[src/rtl/rec_play_if.sv]
// rec_play_if: button, timer and sample-memory signals of the record/playback sequencer
interface rec_play_if #(parameter int ADDR_W = 14);
  logic              rec_btn_i;
  logic              play_btn_i;
  logic              stop_btn_i;
  logic              sample_tick_i;
  logic              timer_done_i;
  logic              timer_reset_o;
  logic              mem_we_o;
  logic              mem_re_o;
  logic [ADDR_W-1:0] mem_addr_o;
  logic [ADDR_W:0]   rec_len_o;
  logic [2:0]        state_o;
  logic              busy_o;
  modport slave (
    input  rec_btn_i, play_btn_i, stop_btn_i, sample_tick_i, timer_done_i,
    output timer_reset_o, mem_we_o, mem_re_o, mem_addr_o, rec_len_o, state_o, busy_o
  );
  modport master (
    output rec_btn_i, play_btn_i, stop_btn_i, sample_tick_i, timer_done_i,
    input  timer_reset_o, mem_we_o, mem_re_o, mem_addr_o, rec_len_o, state_o, busy_o
  );
endinterface

[src/rtl/rec_play_ctrl.sv]
// rec_play_ctrl: record/playback session sequencer driving sample-rate memory strobes
module rec_play_ctrl #(
  parameter int ADDR_W      = 14,
  parameter int MAX_SAMPLES = 16384
) (
  input  logic       clk,
  input  logic       reset,
  rec_play_if.slave  bus
);
  typedef enum logic [2:0] {
    IDLE     = 3'd0,
    REC_ARM  = 3'd1,
    REC      = 3'd2,
    PLAY_ARM = 3'd3,
    PLAY     = 3'd4
  } state_t;
  localparam logic [ADDR_W-1:0] LAST = ADDR_W'(MAX_SAMPLES - 1);
  localparam logic [ADDR_W:0]   FULL = (ADDR_W + 1)'(MAX_SAMPLES);
  state_t            state;
  logic              we, re, tr;
  logic [ADDR_W-1:0] addr;
  logic [ADDR_W:0]   rec_len, addr_x, addr_n;
  assign addr_x = {1'b0, addr};
  assign addr_n = addr_x + 1'b1;
  // Session FSM: strobes last one cycle, so a tick seen while a strobe is high is dropped
  always_ff @(posedge clk) begin
    if (reset) begin
      state   <= IDLE;
      we      <= 1'b0;
      re      <= 1'b0;
      tr      <= 1'b0;
      addr    <= '0;
      rec_len <= '0;
    end else begin
      tr <= 1'b0;
      we <= 1'b0;
      re <= 1'b0;
      case (state)
        IDLE:
          if (bus.rec_btn_i) begin
            state <= REC_ARM;
            tr    <= 1'b1;
          end else if (bus.play_btn_i && rec_len != '0) begin
            state <= PLAY_ARM;
            tr    <= 1'b1;
          end
        REC_ARM: begin
          state <= REC;
          addr  <= '0;
        end
        PLAY_ARM: begin
          state <= PLAY;
          addr  <= '0;
        end
        REC:
          if (bus.stop_btn_i || bus.timer_done_i) begin
            state   <= IDLE;
            rec_len <= addr_x + {{ADDR_W{1'b0}}, we};
          end else if (we && addr == LAST) begin
            state   <= IDLE;
            rec_len <= FULL;
          end else if (we) addr <= addr + 1'b1;
          else we <= bus.sample_tick_i;
        PLAY:
          if (bus.stop_btn_i || (re && addr_n == rec_len)) state <= IDLE;
          else if (re) addr <= addr + 1'b1;
          else re <= bus.sample_tick_i;
        default: state <= IDLE;
      endcase
    end
  end
  assign bus.timer_reset_o = tr;
  assign bus.mem_we_o      = we;
  assign bus.mem_re_o      = re;
  assign bus.mem_addr_o    = addr;
  assign bus.rec_len_o     = rec_len;
  assign bus.state_o       = state;
  assign bus.busy_o        = state != IDLE;
endmodule
[src/flat_wrapper.sv]
// flat-port wrapper written by rule: the top's interface ports become plain ports
module rec_play_ctrl_flat 
#(
  parameter int ADDR_W      = 14,
  parameter int MAX_SAMPLES = 16384
)
  (clk, reset, bus_rec_btn_i, bus_play_btn_i, bus_stop_btn_i, bus_sample_tick_i, bus_timer_done_i, bus_timer_reset_o, bus_mem_we_o, bus_mem_re_o, bus_mem_addr_o, bus_rec_len_o, bus_state_o, bus_busy_o);
  rec_play_if #(.ADDR_W(ADDR_W)) bus_i ();
  input  logic clk;
  input  logic reset;
  input wire logic [$bits(bus_i.rec_btn_i)-1:0] bus_rec_btn_i;
  input wire logic [$bits(bus_i.play_btn_i)-1:0] bus_play_btn_i;
  input wire logic [$bits(bus_i.stop_btn_i)-1:0] bus_stop_btn_i;
  input wire logic [$bits(bus_i.sample_tick_i)-1:0] bus_sample_tick_i;
  input wire logic [$bits(bus_i.timer_done_i)-1:0] bus_timer_done_i;
  output wire logic [$bits(bus_i.timer_reset_o)-1:0] bus_timer_reset_o;
  output wire logic [$bits(bus_i.mem_we_o)-1:0] bus_mem_we_o;
  output wire logic [$bits(bus_i.mem_re_o)-1:0] bus_mem_re_o;
  output wire logic [$bits(bus_i.mem_addr_o)-1:0] bus_mem_addr_o;
  output wire logic [$bits(bus_i.rec_len_o)-1:0] bus_rec_len_o;
  output wire logic [$bits(bus_i.state_o)-1:0] bus_state_o;
  output wire logic [$bits(bus_i.busy_o)-1:0] bus_busy_o;
  assign bus_i.rec_btn_i = bus_rec_btn_i;
  assign bus_i.play_btn_i = bus_play_btn_i;
  assign bus_i.stop_btn_i = bus_stop_btn_i;
  assign bus_i.sample_tick_i = bus_sample_tick_i;
  assign bus_i.timer_done_i = bus_timer_done_i;
  assign bus_timer_reset_o = bus_i.timer_reset_o;
  assign bus_mem_we_o = bus_i.mem_we_o;
  assign bus_mem_re_o = bus_i.mem_re_o;
  assign bus_mem_addr_o = bus_i.mem_addr_o;
  assign bus_rec_len_o = bus_i.rec_len_o;
  assign bus_state_o = bus_i.state_o;
  assign bus_busy_o = bus_i.busy_o;
  rec_play_ctrl #(.ADDR_W(ADDR_W), .MAX_SAMPLES(MAX_SAMPLES)) u_core (.clk(clk), .reset(reset), .bus(bus_i));
endmodule
[config.mk]
export PLATFORM = ihp-sg13g2
export DESIGN_NAME = rec_play_ctrl_flat
export DESIGN_NICKNAME = d
export VERILOG_FILES = /design/src/rtl/rec_play_if.sv /design/src/rtl/rec_play_ctrl.sv /design/src/flat_wrapper.sv
export SDC_FILE = /design/constraint.sdc
export NUM_CORES = 1
export LEC_CHECK = 0
export ABC_CLOCK_PERIOD_IN_PS = 1950
export BUFFER_PORTS_ARGS = -buffer_cell sg13g2_buf_2
export CAP_MARGIN = 20
export CORE_MARGIN = 25
export CORE_UTILIZATION = 55
export CTS_CLUSTER_DIAMETER = 50
export DETAILED_ROUTE_END_ITERATION = 12
export PLACE_DENSITY = 0.88
export SYNTH_ARGS = -nofsm -noshare
export SYNTH_HDL_FRONTEND = slang
export SYNTH_SLANG_ARGS = --single-unit
[constraint.sdc]
create_clock -name clk -period 1.95 [get_ports clk]
set_input_delay 0.0975 -clock clk [delete_from_list [all_inputs] [get_ports clk]]
set_output_delay 0.0975 -clock clk [all_outputs]
set_load 0.1 [all_outputs]
==> results of run 1 <==
## flip-flops by register name, indices dropped and copies added, names as in the netlist
name,cells
u_core.bus.rec_len_o,15
u_core.bus.mem_addr_o,14
u_core.bus.state_o,3
u_core.bus.mem_re_o,1
u_core.bus.mem_we_o,1
u_core.bus.timer_reset_o,1
## worst register-to-register path: stages, from the launching register on
cell	delay, ns
dfrbpq_2	0.22
buf_2	0.14
and4_1	0.18
nand4_1	0.17
a221oi_1	0.29
nor4_2	0.09
and4_2	0.14
a21oi_2	0.08
buf_2	0.13
buf_1	0.13
a21oi_1	0.08
a21o_1	0.11
## power by group through the flow
stage / logic [uW] / clock network (uW) / registers (uW)
floorplan: 79.3 / 0 / 1020
global placement: 129 / 0 / 998
detailed placement: 132 / 0 / 998
CTS: 132 / 384 / 986
global route: 146 / 418 / 986
finish: 135 / 366 / 987
## worst max-delay path by stage
stage                                                from                                    end  slack, ns  cells after the start
global placement    u_core.bus.mem_addr_o[7]$_SDFFE_PP0P_  u_core.bus.mem_addr_o[6]$_SDFFE_PP0P_       0.11                     11
CTS                 u_core.bus.mem_addr_o[7]$_SDFFE_PP0P_  u_core.bus.mem_addr_o[4]$_SDFFE_PP0P_       0.05                     11
global route        u_core.bus.mem_addr_o[7]$_SDFFE_PP0P_  u_core.bus.mem_addr_o[4]$_SDFFE_PP0P_      -0.03                     11
floorplan           u_core.bus.mem_addr_o[4]$_SDFFE_PP0P_  u_core.bus.mem_addr_o[3]$_SDFFE_PP0P_       0.02                     10
detailed placement  u_core.bus.mem_addr_o[7]$_SDFFE_PP0P_  u_core.bus.mem_addr_o[4]$_SDFFE_PP0P_       0.06                     11
finish              u_core.bus.mem_addr_o[7]$_SDFFE_PP0P_  u_core.bus.mem_addr_o[4]$_SDFFE_PP0P_       0.08                     11
## repair_timing
item,in CTS,in global routing
setup buffers,0,2
gates resized for setup,0,2
hold buffers,0,0
endpoints found under the setup margin,0,4
## layout by cell type, fill, tap and decap left out, types with 2 or more instances in the layout
| master | synthesis | final |
|---|---|---|
| a21o_1 | 21 | 21 |
| a21oi_1 | 24 | 24 |
| a221oi_1 | 6 | 6 |
| a22oi_1 | 18 | 18 |
| and2_1 | 6 | 6 |
| and3_1 | 3 | 3 |
| and4_1 | 2 | 2 |
| and4_2 | 2 | 2 |
| buf_1 | 14 | 35 |
| buf_2 | 4 | 50 |
| buf_4 | 2 | 9 |
| dfrbpq_1 | 35 | 25 |
| dfrbpq_2 | 0 | 10 |
| inv_1 | 10 | 15 |
| mux2_1 | 4 | 4 |
| nand2_1 | 38 | 38 |
| nand2b_1 | 20 | 20 |
| nand3_1 | 9 | 9 |
| nand3b_1 | 2 | 2 |
| nand4_1 | 13 | 13 |
| nor2_1 | 31 | 31 |
| nor2b_1 | 6 | 6 |
| nor3_1 | 19 | 19 |
| nor4_1 | 14 | 14 |
| nor4_2 | 2 | 2 |
| o21ai_1 | 11 | 11 |
| or2_1 | 2 | 2 |
| or3_1 | 2 | 2 |
| tiehi | 1 | 35 |
| xnor2_1 | 21 | 21 |
| xor2_1 | 6 | 6 |
## cell families (layout without fill, tap and decap cells)
family          count (synthesis)  in the layout  synth area share
simple gates                  176            176             0.321
xor+xnor                       27             27            0.0781
mux                             4              4            0.0145
buf+inv                        35            109            0.0676
flops                          35             35             0.342
compound gates                 81             81             0.176
other cells                     1             35           0.00145
## layer usage
metal,vias to the layer above,GRT usage,share of wire
Metal1,1475,-,-
Metal2,1322,0.198,0.50
Metal3,150,0.111,0.42
Metal4,4,0.00236,0.079
Metal5,-,0,0.0043
## through the flow
step	total power (uW)	worst slack (ns)	utilization	instance area, um2
6_report	1490	0.0781	0.680	5860
5_1_grt	1550	-0.0345	0.680	5860
4_1_cts	1500	0.0475	0.678	5850
3_5_place_dp	1130	0.0591	0.658	5670
3_3_place_gp	1130	0.108	0.658	5670
2_1_floorplan	1100	0.0223	-	5280
## final cells by class
type,instances,share of cell area
Clock buffer,11,0.0248
Timing Repair Buffer,83,0.118
Inverter,10,0.00928
Tie cell,35,0.0433
Clock inverter,5,0.00464
Multi-Input combinational cell,288,0.504
Sequential cell,35,0.295
==> impl_metrics.yaml, run 1 <==
flow_run:
  max_cap_viol_count: 0
sta:
  slew_margin_rel: 0.884
  worst_slack_on_hold_paths_ns: 0.0582
  total_setup_violations_reported_at_the_end_of_the_flow: 0
  finalWorstPathRequiredPeriod_ns: 1.87
  achievable-frequency_mhz: 534
  period_share: 0.960
  max_fanout_violation_count: 0
  finalHoldViolations: 0
  report.final.slew_viol_count: 0
  finalSetupTns_ns: 0
  setup_clock_skew_after_layout_ns: 0.00487
  timing_worst_slew_pin_value_ns: 0.290
outcome:
  outcome: "complete, no violations"
critical_path:
  worst_path_dominant_cell_family: "simple AND/OR/NAND/NOR gates"
  crit_slowest_cell: "a221oi_1"
  cp.required_ns: 2.06
  reg2reg_to: "u_core.bus.mem_addr_o[4]$_SDFFE_PP0P_"
  startpoint_type: "flip-flop"
  crit_top_cell: "buf_2"
  reg2reg_from: "u_core.bus.mem_addr_o[7]$_SDFFE_PP0P_"
  timing.critical_path.fanout_max: 8
  timing.setup.critical_path_class: "flip-flop to flip-flop"
  critPathCaptureType: "flip-flop"
  timing.critical_path.cells: "buf_2 > and4_1 > nand4_1 > a221oi_1 > nor4_2 > and4_2 > a21oi_2 > buf_2 > buf_1 > a21oi_1 > a21o_1"
  worst-endpoint-arrival_ns: 1.98
  crit_buf_inv: 3
  worst-r2r-cell-count: 11
  cpPeakStageDelay_ns: 0.29
  ff2ff_setup_slack_ns: 0.08
yosys:
  synth_largest_area_cell: "dfrbpq_1"
  synth-seq-cells: 35
  synth.yosys.seq_area_share: 0.342
  netlist_top_cells_count: "nand2_1, dfrbpq_1, nor2_1"
  netlist_area_um2: 5020
  synthFlopType: "dfrbpq_1"
  synthCells: 359
  postSynthAreaPerCell_um2: 14.0
  yosys.cell_count.top_type: "nand2_1"
  yosys_warnings: 1
  synth.area.top_cells: "dfrbpq_1, xnor2_1, nand2_1"
  synthDistinctLibCells: 37
  yosys.area.top_type_share: 0.342
hold_path:
  hold-path-cell-count: 3
  hold_end: "u_core.bus.mem_we_o$_SDFF_PP0_"
  holdCritPathClass: "input port to flip-flop"
  startpoint_of_the_most_critical_hold_path: "bus_sample_tick_i"
cts:
  clk_transition_reported_paths_ns: 0.04
  ctsRootBufferMaster: "buf_4"
  clockBufferDepth: 2
  cts_tree: "done"
  tritoncts.num_buffers: 9
  cts_max_level: 3
  worstSkewPairLatency_ns: 0.23
  total_clock_sinks: 35
route:
  detailed_route_via_count: 2951
  wl_per_cell_um: 24.7
  route.detailed.vias_per_inst: 6.32
  detail_route.drc_violations: 0
  drt-total-wl_um: 11500
  final_antenna_net_count: 0
  drt-metal2-wl_um: 5780
  metal3_wirelength_um: 4790
  drt_pass1_iterations: 5
  metal4WireLength_um: 905
  first_iter_violations: 347
power:
  pwr-share-clk: 0.246
  max-vdd-ir-drop_uv: 4100
  power.leakage_uw: 0.196
  power_switching_share: 0.192
  cellPowerDensity_nw_per_um2: 254
  switching_power_uw: 285
  cellInternalPower_uw: 1200
  power.combinational.fraction: 0.090
  sequentialPowerShare: 0.664
floorplan:
  starting_density: 0.582
  die_width_um: 146
  fp-row-count: 24
  die_y_um: 146
  fp.dieArea_um2: 21200
  taps: 0
  floorplan.core_area_um2: 8620
  io-pin-count: 43
grt:
  groute.usage.overall: 0.0752
  grt_antenna_before_repair: 0
  grt_max_degree: 9
  grt_overflow: 0
  grt_pass1_wl_um: 18300
  first_global_vias: 2834
finish:
  layout_net_count: 469
  multi_input_comb_area_um2: 2960
  layout-area-overhead-vs-synth_pct: 16.8
  layout.filler_cells: 456
  layout_cells_excl_fill: 467
  regArea_um2: 1730
  drive_gt1_frac: 0.167
  diodes: 0
place:
  dp_cells: 449
  dp_hpwl_um: 9300
  gp_congestion: 0.529
  place.port_buffers: 42
No activity file was read; power rests on OpenSTA's default activity.
==> run 2, diff against run 1 <==
--- a/config.mk
+++ b/config.mk
@@ -5,6 +5,7 @@
 export SDC_FILE = /design/constraint.sdc
 export NUM_CORES = 1
 export LEC_CHECK = 0
+export ABC_AREA = 1
 export ABC_CLOCK_PERIOD_IN_PS = 1950
 export BUFFER_PORTS_ARGS = -buffer_cell sg13g2_buf_2
 export CAP_MARGIN = 20
@@ -12,7 +13,7 @@
 export CORE_UTILIZATION = 55
 export CTS_CLUSTER_DIAMETER = 50
 export DETAILED_ROUTE_END_ITERATION = 12
-export PLACE_DENSITY = 0.88
+export PLACE_DENSITY = 0.9
 export SYNTH_ARGS = -nofsm -noshare
 export SYNTH_HDL_FRONTEND = slang
 export SYNTH_SLANG_ARGS = --single-unit
==> run 2 against run 1 <==
Fmax is 2.2% higher. Combinational power rose to 7.9 times the previous value. Sequential share of layout area grew 2.9 points. Flip-flop and latch count stayed put. Highest routed layer is now Metal4. Critical path type unchanged. Routed wire length down 15%. Largest cell class unchanged. Worst setup slack better by 0.041 ns. Global-route usage fell by 0.73 points. Critical path depth grew 8. Die area fell by 8.5%. Clock power rose by 1%. Final cell count is 1.1% lower.
==> impl_metrics.yaml, run 2 <==
finish:
  multi_input_comb_area_um2: 2380
  layout-area-overhead-vs-synth_pct: 21.2
  layout.filler_cells: 402
  mostFrequentLayoutCell: "nand2_1"
  drive_gt1_frac: 0.182
  final_core_utilization: 0.690
  largest_reg_flops: 15
  layout.cells.most_common_list: "nand2_1, nand3_1, buf_2"
  regArea_um2: 1720
  layout_net_count: 464
  diodes: 0
sta:
  worst_slack_on_hold_paths_ns: 0.0370
  timing_worst_slew_pin_value_ns: 0.363
  period_share: 0.939
  achievable-frequency_mhz: 546
  total_setup_violations_reported_at_the_end_of_the_flow: 0
  slew_margin_rel: 0.855
  post-route-worst-setup-slack_ns: 0.119
  report.final.slew_viol_count: 0
  max_fanout_violation_count: 0
  finalWorstPathRequiredPeriod_ns: 1.83
  finalHoldViolations: 0
  rsz0062_at_grt: "yes"
  setup_clock_skew_after_layout_ns: 0.0125
yosys:
  netlist_area_um2: 4370
  netlist_top_cells_count: "nand2_1, nand3_1, nor2_1"
  synth.area.top_cells: "dfrbpq_1, nand2_1, nand3_1"
  synth_largest_area_cell: "dfrbpq_1"
  synthCells: 355
  yosys.cell_count.top_type: "nand2_1"
  yosys_warnings: 1
  synth.yosys.seq_area_share: 0.392
  yosys.area.top_type_share: 0.392
  synth-seq-cells: 35
  synthFlopType: "dfrbpq_1"
  postSynthAreaPerCell_um2: 12.3
  synthDistinctLibCells: 24
critical_path:
  crit_top_cell: "nand2_2"
  timing.critical_path.fanout_max: 7
  crit_buf_inv: 4
  timing.setup.critical_path_class: "flip-flop to flip-flop"
  crit_slowest_cell: "dfrbpq_2"
  cpPeakStageDelay_ns: 0.24
  worst_path_dominant_cell_family: "simple AND/OR/NAND/NOR gates"
  cp.required_ns: 2.06
  timing.critical_path.cells: "nand2_2 > nor3_2 > buf_1 > nand4_1 > buf_1 > nand2_2 > nand2_1 > nand2b_1 > nand2_1 > nand2_1 > nor2_2 > nand2_2 > nand3_1 > nand2_2 > nand2_2 > inv_4 > buf_8 > nor2_2 > nor2_1"
  cp-startpoint: "u_core.bus.mem_addr_o[1]$_SDFFE_PP0P_"
  critPathCaptureType: "flip-flop"
  worst-endpoint-arrival_ns: 1.94
  reg2reg_from: "u_core.bus.mem_addr_o[1]$_SDFFE_PP0P_"
  startpoint_type: "flip-flop"
cts:
  total_clock_sinks: 35
  ctsRootBufferMaster: "buf_4"
  worstSkewPairLatency_ns: 0.23
  cts_max_level: 3
  cts_tree: "done"
  clk_transition_reported_paths_ns: 0.04
  tritoncts.num_buffers: 9
  holdBufCountCts: 0
  clockBufferDepth: 2
hold_path:
  holdCritPathClass: "input port to flip-flop"
  startpoint_of_the_most_critical_hold_path: "bus_sample_tick_i"
grt:
  grt_overflow: 0
  first_global_vias: 2351
  grt_max_degree: 9
  grt_pass1_wl_um: 14800
  groute.usage.overall: 0.0679
  grt_antenna_before_repair: 0
route:
  wl_per_cell_um: 21.2
  drt_pass1_iterations: 4
  route.detailed.vias_per_inst: 5.52
  first_iter_violations: 167
  detailed_route_via_count: 2549
  detail_route.drc_violations: 0
  drt-total-wl_um: 9780
  final_antenna_net_count: 0
place:
  place_ws_ns: 0.106
  dp_hpwl_um: 7760
  gp_congestion: 0.498
  place.port_buffers: 42
power:
  power.combinational.fraction: 0.404
  power.leakage_uw: 0.172
  cellInternalPower_uw: 1600
  max-vdd-ir-drop_uv: 4400
  sequentialPowerShare: 0.456
  power_switching_share: 0.398
  pwr-share-clk: 0.139
  cellPowerDensity_nw_per_um2: 501
  switching_power_uw: 1060
floorplan:
  io-pin-count: 43
  taps: 0
  fp-row-count: 23
  floorplan.core_area_um2: 7680
  fp.dieArea_um2: 19400
  starting_density: 0.570
  die_y_um: 139
  die_width_um: 139
flow_run:
  max_cap_viol_count: 0
outcome:
  outcome: "complete, no violations"
run 2: cell types whose count changed in the layout (fill, tap and decap cells not counted), moves of 9 or more:
| cell | delta |
|---|---|
| xnor2_1 | -15 |
| nand4_1 | -9 |
| buf_1 | -10 |
| nand2b_1 | -13 |
| nor2_2 | +12 |
| nand2_1 | +58 |
| a22oi_1 | -18 |
| nand3_1 | +37 |
| a21o_1 | -21 |
| inv_1 | +23 |
| nor3_1 | -14 |
run 2: kinds of logic (layout without fill, tap and decap cells):
kind of cell    count (synthesis)  after routing  synth area share
compound gates                 32             32            0.0664
other cells                     1             35           0.00166
flops                          35             35             0.392
buf+inv                        45            118            0.0664
xor+xnor                        9              9            0.0299
simple gates                  233            233             0.444
run 2: per-stage QoR:
step / setup TNS (ns) / instances / power (uW) / instance area, um2
finish: 0 / 462 / 2660 / 5300
CTS: 0 / 453 / 2660 / 5220
detailed placement: 0 / 437 / 2280 / 5050
global placement: 0 / 437 / 2260 / 5050
global route: -0.378 / 462 / 2800 / 5300
floorplan: 0 / 389 / 2060 / 4630
run 2: power groups by stage:
| stage | logic, uW | registers, uW | clock network [uW] |
|---|---|---|---|
| after global routing | 1160 | 1220 | 416 |
| final | 1070 | 1210 | 371 |
| after detailed placement | 1060 | 1220 | 0 |
| after CTS | 1070 | 1210 | 382 |
| after global placement | 1050 | 1210 | 0 |
| after floorplan | 485 | 1570 | 0 |
run 2: tightest hold or removal path: cells and delay by family:
kind | cells | cell delay (ns)
buffers and inverters | 2 | 0.10
AND/OR/NAND/NOR | 1 | 0.04
run 2: worst paths after layout:
kind	endpoint	slack, ns	cells after the start
max	u_core.bus.mem_addr_o[9]$_SDFFE_PP0P_	0.12	19
min	u_core.bus.mem_re_o$_SDFF_PP0_	0.04	3
max reg2reg	u_core.bus.mem_addr_o[9]$_SDFFE_PP0P_	0.12	19
min reg2reg	u_core.bus.mem_addr_o[2]$_SDFFE_PP0P_	0.34	2
run 2: timing repair:
action | in CTS | in global routing
setup buffers | 0 | 9
resized for setup | 0 | 5
hold endpoints to repair | 0 | 0
endpoints found under the setup margin | 0 | 14
run 2: area by class of cell:
class	count	share of cell area
Timing Repair Buffer	67	0.110
Sequential cell	35	0.325
Multi-Input combinational cell	274	0.448
Tie cell	35	0.0479
Clock inverter	5	0.00513
Clock buffer	11	0.0274
Inverter	35	0.0373
run 2: metal layers:
| metal | track usage | up-vias | routed length [um] |
|---|---|---|---|
| Metal1 | - | 1347 | - |
| Metal2 | 0.181 | 1093 | 5180 |
| Metal3 | 0.0997 | 109 | 3930 |
| Metal4 | 0 | 0 | 665 |
| Metal5 | 0 | - | 0 |
